`src/rtl/hash_function.sv`:
```
// ============================================================================
// hash_function : iterative 32-bit hash, one mixing round per clock.
// Optional busy output enabled by macro HASH_FUNCTION_BUSY_EN.  Rev 1.0
// ============================================================================
`default_nettype none

module hash_function #(
   parameter int unsigned ROUNDS = 4
) (
   input  logic       clk,
   input  logic       rst_n,
   input  logic       start,
   input  logic [7:0] m  [0:3],
   input  logic [7:0] IV [0:3],
   output logic [7:0] d  [0:3],
   output logic       done
`ifdef HASH_FUNCTION_BUSY_EN
   ,
   output logic       busy
`endif
);

   localparam logic [0:0] S_IDLE  = 1'b0;
   localparam logic [0:0] S_RUN   = 1'b1;
   localparam logic [7:0] LAST_RC = 8'(ROUNDS - 1);

   logic [0:0] state_q, state_d;
   logic [7:0] rc_q, rc_d;
   logic [7:0] h_q [0:3];
   logic [7:0] h_d [0:3];
   logic [7:0] m_q [0:3];
   logic [7:0] m_d [0:3];
   logic [7:0] v_q [0:3];
   logic [7:0] v_d [0:3];
   logic [7:0] d_q [0:3];
   logic [7:0] d_d [0:3];
   logic       done_q, done_d;

   logic [7:0] t      [0:3];
   logic [7:0] h_next [0:3];
   logic       last_round;

   assign last_round = (rc_q == LAST_RC);

   // Round function: message byte selection rotates with the round index.
   for (genvar i = 0; i < 4; i++) begin : g_lane
      assign t[i]      = h_q[i] ^ m_q[2'(i) + rc_q[1:0]];
      assign h_next[i] = {t[i][6:0], t[i][7]} + t[(i + 1) % 4] + rc_q + 8'd1;
   end

   always_ff @(posedge clk or negedge rst_n) begin
      if (!rst_n) begin
         state_q <= S_IDLE;
         rc_q    <= '0;
         done_q  <= 1'b0;
         for (int i = 0; i < 4; i++) begin
            h_q[i] <= '0;
            m_q[i] <= '0;
            v_q[i] <= '0;
            d_q[i] <= '0;
         end
      end else begin
         state_q <= state_d;
         rc_q    <= rc_d;
         done_q  <= done_d;
         for (int i = 0; i < 4; i++) begin
            h_q[i] <= h_d[i];
            m_q[i] <= m_d[i];
            v_q[i] <= v_d[i];
            d_q[i] <= d_d[i];
         end
      end
   end

   always_comb begin
      state_d = state_q;
      case (state_q)
         S_IDLE:  if (start)      state_d = S_RUN;
         S_RUN:   if (last_round) state_d = S_IDLE;
         default:                 state_d = S_IDLE;
      endcase
   end

   always_comb begin
      rc_d   = rc_q;
      done_d = 1'b0;
      for (int i = 0; i < 4; i++) begin
         h_d[i] = h_q[i];
         m_d[i] = m_q[i];
         v_d[i] = v_q[i];
         d_d[i] = d_q[i];
      end
      if (state_q == S_IDLE) begin
         if (start) begin
            rc_d = '0;
            for (int i = 0; i < 4; i++) begin
               h_d[i] = IV[i];
               m_d[i] = m[i];
               v_d[i] = IV[i];
            end
         end
      end else if (last_round) begin
         done_d = 1'b1;
         // Feed-forward of the chaining value into the digest.
         for (int i = 0; i < 4; i++) d_d[i] = h_next[i] ^ v_q[i];
      end else begin
         rc_d = rc_q + 8'd1;
         for (int i = 0; i < 4; i++) h_d[i] = h_next[i];
      end
   end

   assign d    = d_q;
   assign done = done_q;

`ifdef HASH_FUNCTION_BUSY_EN
   logic busy_q, busy_d;

   always_comb begin
      busy_d = busy_q;
      if (state_q == S_IDLE && start)    busy_d = 1'b1;
      else if (state_q == S_RUN && last_round) busy_d = 1'b0;
   end

   always_ff @(posedge clk or negedge rst_n) begin
      if (!rst_n) busy_q <= 1'b0;
      else        busy_q <= busy_d;
   end

   assign busy = busy_q;
`endif

endmodule

`default_nettype wire

```
`config.mk`:
```
export PLATFORM = asap7
export DESIGN_NAME = hash_function
export DESIGN_NICKNAME = d
export VERILOG_FILES = /design/src/rtl/hash_function.sv
export SDC_FILE = /design/constraint.sdc
export NUM_CORES = 1
export LEC_CHECK = 0
export ABC_AREA = 1
export BUFFER_PORTS_ARGS = -buffer_cell BUFx4_ASAP7_75t_R
export CAP_MARGIN = 15
export CORE_MARGIN = 2
export CORE_UTILIZATION = 45
export CORNER = WC
export CTS_CLUSTER_DIAMETER = 10
export DETAILED_ROUTE_END_ITERATION = 8
export PLACE_DENSITY_LB_ADDON = 0.2
export SYNTH_ARGS = -nofsm -noshare
export SYNTH_HDL_FRONTEND = slang
export SYNTH_SLANG_ARGS = --single-unit
```
`constraint.sdc`:
```
# times in ps, capacitances in fF
create_clock -name clk -period 1300 [get_ports clk]
set_clock_uncertainty 15 [all_clocks]
set_input_delay 260 -clock clk [delete_from_list [all_inputs] [get_ports clk]]
set_output_delay 260 -clock clk [all_outputs]
set_load 2 [all_outputs]
```
==> flow_metrics.py <==
metrics = {
    "worst_setup_path": {
        "crit_fanout": 25,
        "end_kind": "flip-flop",
        "critical_path_required_ps": 1402,
        "crit_type": "reg2reg",
        "critPathArrivalTime_ps": 1126,
        "crit_path_start_kind": "flip-flop",
    },
    "floorplan": {
        "placementRows": 67,
        "die_h_um": 22.5,
        "core_sq_um": 333,
        "chipWidth_um": 22.5,
        "start_util_pct": 46.3,
        "die_area_sq_um": 507,
        "io_pins": 100,
    },
    "sta": {
        "drv_slew": 0,
        "rsz0062_at_grt": "false",
        "final_hold_viol_count": 0,
        "worst_slew_pin_slew_ps": 265,
        "fin_setup_tns_ps": 0,
        "relSlewSlack_pct": 17.3,
        "post-route-period-util_pct": 78.8,
        "min_period_ps": 1025,
        "fmaxAchievable_mhz": 976,
        "setup_viol": 0,
    },
    "placement": {
        "place_hpwl_mm": 2.75,
        "routabilityCongestion": 0.610,
        "io_buffers": 99,
    },
    "drt": {
        "route.vias.total": 10600,
        "drt_iter0_markers": 216,
        "firstDrtPassIters": 4,
        "wirelength_mm": 3.48,
        "remaining_drc_errors": 0,
        "vias_per_cell": 6.94,
        "antenna_left": 0,
        "wl_per_cell_um": 2.28,
    },
    "global_route": {
        "grt_util_all_layers_pct": 8.45,
        "grt_max_degree": 84,
        "m4_usage_pct": 2.13,
        "grt_pass1_vias": 9485,
        "grt_first_pass_wirelength_mm": 5.39,
        "grt.m2_usage_pct": 20.6,
        "grt_overflow": 0,
        "m3_usage_pct": 16.2,
        "busiest_layer": "M2",
    },
    "final_layout": {
        "layout-drive-gt1-share_pct": 24.3,
        "diodes": 0,
        "final_nets": 1475,
        "syn2layout_area_growth_pct": 13.9,
    },
    "worst_hold_path": {
        "min_path_type": "reg2reg",
    },
    "logic_synthesis": {
        "ys_types": 37,
        "async_flop_share_pct": 100,
        "synth_area_leaders": "DFFASRHQNx1 (34%), AO21x1 (10%), NOR2x1 (8.5%), XOR2x2 (6.0%), AOI21x1 (5.1%)",
        "yosysTopAreaCell": "DFFASRHQNx1",
        "synthFlopType": "DFFASRHQNx1",
        "yosysWarnings": 1,
        "synthCells": 1172,
        "ys_ff_latch": 138,
        "avgSynthCellArea_sq_um": 0.132,
        "yosysSeqAreaShare_pct": 33.9,
        "synth_area_sq_um": 154,
        "synth_top_area_share_pct": 33.9,
    },
    "run_status": {
        "outcome": "finished, final reports clean",
    },
    "clock_network": {
        "htree_levels": 4,
        "clkTransAtPathRegs_ps": 24,
        "cts_tree": "built",
        "cts_root_buf": "BUFx4",
        "clkLatencyLatePin_ps": 129,
        "ctsHoldBuffers": 0,
        "postCtsSetupBuffers": 0,
        "numCtsBuffers": 17,
        "clockBufferDepth": 2,
        "numClockSinks": 138,
        "cts_resized": 0,
    },
    "flow_run": {
        "max_cap_viol_count": 0,
    },
}
worst max-delay path: stages, from the launching register on:
cell	delay [ps]
DFFASRHQNx1	162
BUFx2	135
NAND2x1	46
AO21x1	51
AO21x1	40
NAND2x1	26
INVx1	31
FAx1	115
INVx1	49
FAx1	44
INVx1	30
AO21x1	40
AND2x2	35
NAND2x1	19
AOI22x1	19
XOR2x2	63
XNOR2x2	54
AO21x1	33
per-stage QoR:
step	hold slack (ps)	cells	cell area (sq um)	worst slack (ps)	utilization, %
final	76.9	1527	176	275	52.7
after global routing	81.7	1527	176	235	52.7
after CTS	77.6	1527	176	277	52.7
after detailed placement	77.7	1495	170	282	51.1
after global placement	77.2	1495	170	289	51.1
after floorplan	69.8	1309	160	357	-
cells in the final DEF (no fill, tap or decap), types with 6 or more instances in the layout:
cell,count
BUFx2,10
XOR2x2,58
BUFx10,18
INVx1,133
NOR2x1,150
AND3x1,25
AND2x2,74
FAx1,28
XNOR2x2,33
AOI22x1,8
DFFASRHQNx1,138
BUFx4,99
OA21x2,14
NAND2x1,76
INVx2,6
TIEHIx1,138
AO21x1,178
OAI21x1,66
AOI21x1,67
NAND3x1,20
kinds of logic (layout without fill, tap and decap cells):
kind of cell	count (synthesis)	in the layout	synth area share, %
XOR/XNOR	96	96	10.0
adder cells (fa/ha/maj)	32	32	4.05
other	1	138	0.0284
AO/OA/AOI/OAI	351	351	23.4
flip-flops	138	138	33.9
AND/OR/NAND/NOR	354	354	21.2
buffers and inverters	200	284	7.37
final timing paths:
path	from	to	slack, ps	cells after the start
setup / recovery	rc_q[0]$_DFFE_PN0P_	d[14]$_DFFE_PN0P_	275	17
hold / removal	h_q[4]$_DFFE_PN0P_	h_q[4]$_DFFE_PN0P_	77	1
setup reg to reg	rc_q[0]$_DFFE_PN0P_	d[14]$_DFFE_PN0P_	275	17
hold reg to reg	h_q[4]$_DFFE_PN0P_	h_q[4]$_DFFE_PN0P_	77	1
max in group asynchronous	rst_n	h_q[8]$_DFFE_PN0P_	953	2
min in group asynchronous	rst_n	d[29]$_DFFE_PN0P_	117	1
synth_stat cells (all sizes together) (5+ instances only):
cell / count
AND2: 74
AND3: 25
AO21: 178
AO22: 5
AOI21: 67
AOI22: 8
BUF: 59
DFFASRHQN: 138
FA: 28
INV: 141
NAND2: 76
NAND3: 20
NOR2: 150
OA21: 14
OAI21: 66
OAI22: 5
XNOR2: 36
XOR2: 60
area by class of cell:
type | count | area (sq um)
flip-flops and latches | 138 | 52.3
well taps | 134 | 3.91
fillers | 1809 | 158
tie cells | 138 | 6.04
inverters | 141 | 6.34
clock buffers | 22 | 4.10
multi-input cells | 833 | 90.5
repair buffers | 111 | 11.2
clock inverters | 10 | 1.21
state kept, by name, summed over array words and instances, names as in the netlist:
register,count
done,1
state_q,1
rc_q,8
d,32
v_q,32
m_q,32
h_q,32
metal layers:
| metal | wire [um] | vias up | part of all wire, % |
|---|---|---|---|
| M1 | - | 3983 | - |
| M2 | 1420 | 5991 | 41 |
| M3 | 1660 | 545 | 48 |
| M4 | 302 | 81 | 8.7 |
| M5 | 106 | 0 | 3.0 |
| M6 | 0 | 0 | 0 |
| M7 | 0 | - | 0 |
Power is left out: the tool's default activity adds up to more than one toggle a clock period on the data nets, which glitch-free logic cannot reach.
